--- config.mk ---
export PLATFORM = ihp-sg13g2
export DESIGN_NAME = traffic_light_fsm
export DESIGN_NICKNAME = d
export VERILOG_FILES = /design/src/rtl/traffic_pkg.sv /design/src/rtl/traffic_light_fsm_interval_timer.sv /design/src/rtl/traffic_light_fsm.sv
export SDC_FILE = /design/constraint.sdc
export NUM_CORES = 1
export LEC_CHECK = 0
export BUFFER_PORTS_ARGS = -buffer_cell sg13g2_buf_2
export CORE_AREA = 25 25 88 91
export DETAILED_ROUTE_END_ITERATION = 10
export DIE_AREA = 0 0 113 116
export GPL_TIMING_DRIVEN = 0
export PLACE_DENSITY = 0.71
export SLEW_MARGIN = 10
export SYNTH_ARGS = -nofsm -noshare
export SYNTH_HDL_FRONTEND = slang
export SYNTH_SLANG_ARGS = --single-unit
--- constraint.sdc ---
create_clock -name clk -period 1.3 [get_ports clk]
set_input_delay 0.065 -clock clk [delete_from_list [all_inputs] [get_ports clk]]
set_output_delay 0.065 -clock clk [all_outputs]
set_load 0.005 [all_outputs]
--- src/rtl/traffic_pkg.sv ---
// Shared types and constants for the intersection sequencing controller.
package traffic_pkg;

   typedef enum logic [2:0] {
      MAIN_GRN_BASE,
      MAIN_GRN_EXT,
      MAIN_YEL,
      WALK,
      SIDE_GRN_BASE,
      SIDE_GRN_EXT,
      SIDE_YEL
   } state_t;

   localparam logic [1:0] INT_BASE = 2'b00;
   localparam logic [1:0] INT_EXT  = 2'b01;
   localparam logic [1:0] INT_YEL  = 2'b10;

   localparam logic [2:0] LAMP_R = 3'b100;
   localparam logic [2:0] LAMP_Y = 3'b010;
   localparam logic [2:0] LAMP_G = 3'b001;

   function automatic logic [1:0] interval_of(input state_t s);
      case (s)
         MAIN_GRN_BASE, SIDE_GRN_BASE: interval_of = INT_BASE;
         MAIN_YEL, SIDE_YEL:           interval_of = INT_YEL;
         default:                      interval_of = INT_EXT;
      endcase
   endfunction

   function automatic logic [2:0] main_of(input state_t s);
      case (s)
         MAIN_GRN_BASE, MAIN_GRN_EXT: main_of = LAMP_G;
         MAIN_YEL:                    main_of = LAMP_Y;
         default:                     main_of = LAMP_R;
      endcase
   endfunction

   function automatic logic [2:0] side_of(input state_t s);
      case (s)
         SIDE_GRN_BASE, SIDE_GRN_EXT: side_of = LAMP_G;
         SIDE_YEL:                    side_of = LAMP_Y;
         default:                     side_of = LAMP_R;
      endcase
   endfunction

endpackage

--- src/rtl/traffic_light_fsm_interval_timer.sv ---
// Phase down-counter: a loaded value of N expires on the Nth tick; 0 counts as 1.
module interval_timer #(
   parameter int CNT_W = 4
) (
   input  logic             clk,
   input  logic             reset,
   input  logic             load,
   input  logic [CNT_W-1:0] load_val,
   input  logic             tick,
   output logic             expired
);

   logic [CNT_W-1:0] cnt;

   assign expired = tick && (cnt <= CNT_W'(1));

   always_ff @(posedge clk) begin
      if (reset)
         cnt <= '0;
      else if (load)
         cnt <= (load_val == '0) ? CNT_W'(1) : load_val;
      else if (tick && !expired)
         cnt <= cnt - CNT_W'(1);
   end

endmodule

--- src/rtl/traffic_light_fsm.sv ---
// Intersection sequencer: phase FSM, walk latch, two-edge load delay and registered lamp decode.
module traffic_light_fsm
   import traffic_pkg::*;
#(
   parameter int CNT_W = 4
) (
   input  logic             clk,
   input  logic             reset_sync,
   input  logic             tick_1hz,
   input  logic             sensor_sync,
   input  logic             walk_req_sync,
   input  logic [CNT_W-1:0] tp_val,
   output logic [1:0]       interval,
   output logic [2:0]       main_lamps,
   output logic [2:0]       side_lamps,
   output logic             walk_lamp
);

   state_t     state, nxt;
   logic [1:0] ld_pipe;
   logic       walk_latch;
   logic       tick_en;
   logic       expired;

   // The store needs one edge to fetch tp_val for a new interval; ticks wait for the load.
   assign tick_en = tick_1hz && !(|ld_pipe) && !reset_sync;

   interval_timer #(.CNT_W(CNT_W)) u_timer (
      .clk      (clk),
      .reset    (reset_sync),
      .load     (ld_pipe[1]),
      .load_val (tp_val),
      .tick     (tick_en),
      .expired  (expired)
   );

   always_comb begin
      nxt = state;
      case (state)
         MAIN_GRN_BASE: nxt = sensor_sync ? MAIN_GRN_EXT : MAIN_YEL;
         MAIN_GRN_EXT:  nxt = MAIN_YEL;
         MAIN_YEL:      nxt = walk_latch ? WALK : SIDE_GRN_BASE;
         WALK:          nxt = SIDE_GRN_BASE;
         SIDE_GRN_BASE: nxt = sensor_sync ? SIDE_GRN_EXT : SIDE_YEL;
         SIDE_GRN_EXT:  nxt = SIDE_YEL;
         SIDE_YEL:      nxt = MAIN_GRN_BASE;
         default:       nxt = MAIN_GRN_BASE;
      endcase
   end

   always_ff @(posedge clk) begin
      if (reset_sync) begin
         state      <= MAIN_GRN_BASE;
         interval   <= INT_BASE;
         main_lamps <= LAMP_G;
         side_lamps <= LAMP_R;
         walk_lamp  <= 1'b0;
         walk_latch <= 1'b0;
         ld_pipe    <= 2'b01;
      end else begin
         ld_pipe <= {ld_pipe[0], 1'b0};
         // A request on the WALK entry edge survives so it is served next round.
         if (walk_req_sync)
            walk_latch <= 1'b1;
         else if (expired && nxt == WALK)
            walk_latch <= 1'b0;
         if (expired) begin
            state      <= nxt;
            interval   <= interval_of(nxt);
            main_lamps <= main_of(nxt);
            side_lamps <= side_of(nxt);
            walk_lamp  <= (nxt == WALK);
            ld_pipe    <= 2'b01;
         end
      end
   end

endmodule

==> qor.yml <==
outcome:
  outcome: "completed"
pwr:
  vdd_ir_drop_max_v: 0.00283
  power.density_nw_per_um2: 518
  power.total_mw: 1.08
  leakage_nw: 128
grt:
  grt_start_max_net_pins: 9
  antenna_found_initial: 0
  overflow: 0
  grt_use_total_pct: 3.74
  grt_pass1_vias: 852
  grt_pass1_wl_mm: 5.36
drt:
  vias: 850
  drt-metal2-wl_mm: 1.80
  ant_nets: 0
  wl_metal3_mm: 1.29
  drc_errors: 0
  drt-wirelength-per-cell_um: 21.5
  drtPass1Iterations: 4
  dr.first_iter.drc_count: 81
  via_per_inst: 5.67
  wl_metal4_um: 135
  wirelength_mm: 3.23
floorplan:
  die_w_um: 113
  die_area_um2: 13100
  num_rows: 17
  die_y_um: 116
  core_area_um2: 4010
  taps: 0
  start_util_pct: 43.1
  top_level_ports: 18
sta:
  setup_viol: 0
  drv_fanout: 0
  fin_crit_sh_pct: 90.3
  rsz0062_at_grt: "false"
  period_needed_ns: 1.17
  slew-limit-headroom_pct: 90.2
  max_freq_mhz: 852
  skew_ns: 0.00739
  hold_violations: 0
  fin_setup_tns_ns: 0
  slew_viol_final: 0
  setup_slack_ns: 0.127
  whs_ns: 0.0346
  tightest_slew_ns: 0.247
placement:
  io_buffers: 17
  dpl_cell_area_um2: 2040
  place.gp.congestion: 0.483
  hpwl_mm: 2.62
  dp_slack_ns: 0.0902
finish:
  n_antenna_cell: 0
  drive_above_1_share_pct: 20.0
  fillCellCount: 235
  syn2layout_area_growth_pct: 21.1
  layout.nets: 159
  fin_area_um2: 2090
yosys:
  yosysMostFrequentCell: "dfrbpq_1"
  synth.avg_cell_area_um2: 16.5
  seq_area_frac_synth_pct: 51.0
  yosys_warnings: 1
  syn_area_um2: 1730
  synth-seq-cells: 18
  synth.distinct_cells: 28
  synth_area_leaders: "dfrbpq_1 51%, a21oi_1 5.8%, nor2b_1 4.7%"
  yosys.area.top_type: "dfrbpq_1"
  syn-instance-count: 105
  yosys-top-cells-count: "18 x dfrbpq_1, 11 x a21oi_1, 9 x nor2b_1"
  synth.top_cell.area_share_pct: 51.0
  ys.flop_type: "dfrbpq_1"
setup_path:
  critPathKind: "flop to flop"
  path_max_fanout: 8
  startpoint_type: "flop"
  cpPeakStageDelay_ns: 0.22
  cp-end-kind: "flop"
  worst_path_max_delay_cell: "dfrbpq_1"
  arrival_ns: 1.24
  path_cells: "or3_1, or4_1, buf_4, buf_8, buf_2, o21ai_1, a21oi_1"
  cp.required_ns: 1.37
cts:
  clock_sinks: 18
  cts_buffers: 5
  clockBufferDepth: 2
  htree_levels: 2
  cts_setup_buffers: 0
  insertion_delay_ns: 0.20
  path_clk_slew_ns: 0.06
  cts_tree: "done"
  cts_root_buf: "buf_2"
run:
  maxCapViolations: 0
hold_path:
  min_path_type: "input pin to flop"
[through the flow]
step / std cells / util (%)
after CTS: 150 / 52.2
after global routing: 150 / 52.2
after floorplan: 122 / -
after detailed placement: 143 / 50.8
final: 150 / 52.2
after global placement: 139 / 50.0
[worst max-delay path: cells and delay by family, from the launching register on]
family	cells	cell delay (ns)
buffers and inverters	3	0.29
AND/OR/NAND/NOR	2	0.36
AO/OA/AOI/OAI	2	0.18
flip-flops	1	0.22
[cell usage in the layout (no fill, tap or decap)]
cell type  synthesis  routed
nor4_1             1       1
nand2b_1           2       2
buf_2              0      23
a21oi_1           11      11
nor2_1             6       6
or2_2              1       1
dfrbpq_1          18      18
nor2b_1            9       9
nand2b_2           1       1
nor3_1             8       8
tiehi              1      18
inv_1              6       8
a22oi_1            2       2
nand3_1            4       4
nand2_1            7       7
and2_1             2       2
buf_8              1       1
buf_4              3       3
or4_1              2       2
or2_1              1       1
o21ai_1            6       6
mux2_1             1       1
buf_1              2       5
nand3b_1           3       3
nand4_1            1       1
or3_1              3       3
a21o_1             1       1
nor4_2             1       1
and4_1             1       1
[repair_timing]
action,in CTS,in global routing
hold buffers,0,0
endpoints found under the setup margin,0,3
hold endpoints to repair,0,0
gates resized for setup,0,1
[layout make-up]
class                      instances  area [um^2]  share of cell area [%]
clock buffer                       5         45.4                    2.17
buffer                             6         81.6                    3.90
tie                               18          131                    6.24
multi-input combinational         74          726                    34.7
sequential                        18          882                    42.1
timing repair buffer              21          185                    8.84
inverter                           6         32.7                    1.56
clock inverter                     2         10.9                   0.520
[state kept, by name, summed over array words and instances, names as in the netlist]
| name | cells |
|---|---|
| state | 2 |
| walk_lamp | 1 |
| interval | 2 |
| side_lamps | 3 |
| ld_pipe | 2 |
| walk_latch | 1 |
| u_timer.cnt | 4 |
| main_lamps | 3 |
[layer usage]
layer / global-route usage [%] / vias up / part of all wire [%]
Metal4: 0 / 0 / 4.2
Metal3: 5.71 / 32 / 40
Metal1: - / 445 / -
Metal5: 0 / - / 0
Metal2: 9.63 / 373 / 56
[cell families after synthesis]
kind of cell    synth area share [%]
compound gates                  10.9
other cells                    0.420
simple gates                    30.0
flops                           51.0
buf+inv                         6.61
mux                             1.05
[power by group]
part | total, mW | internal [mW] | switching [mW]
clock | 0.210 | 0.0812 | 0.129
sequential | 0.773 | 0.762 | 0.0108
combinational | 0.101 | 0.0492 | 0.0520
[worst paths after layout]
check,startpoint,end,slack (ns),cells after the start
hold reg to reg,ld_pipe[0],ld_pipe[1],0.29,1
setup reg to reg,u_timer.cnt[2],state[2],0.13,7
setup / recovery,u_timer.cnt[2],state[2],0.13,7
hold / removal,walk_req_sync,walk_latch,0.03,3
(Power assumes the default switching activity.)
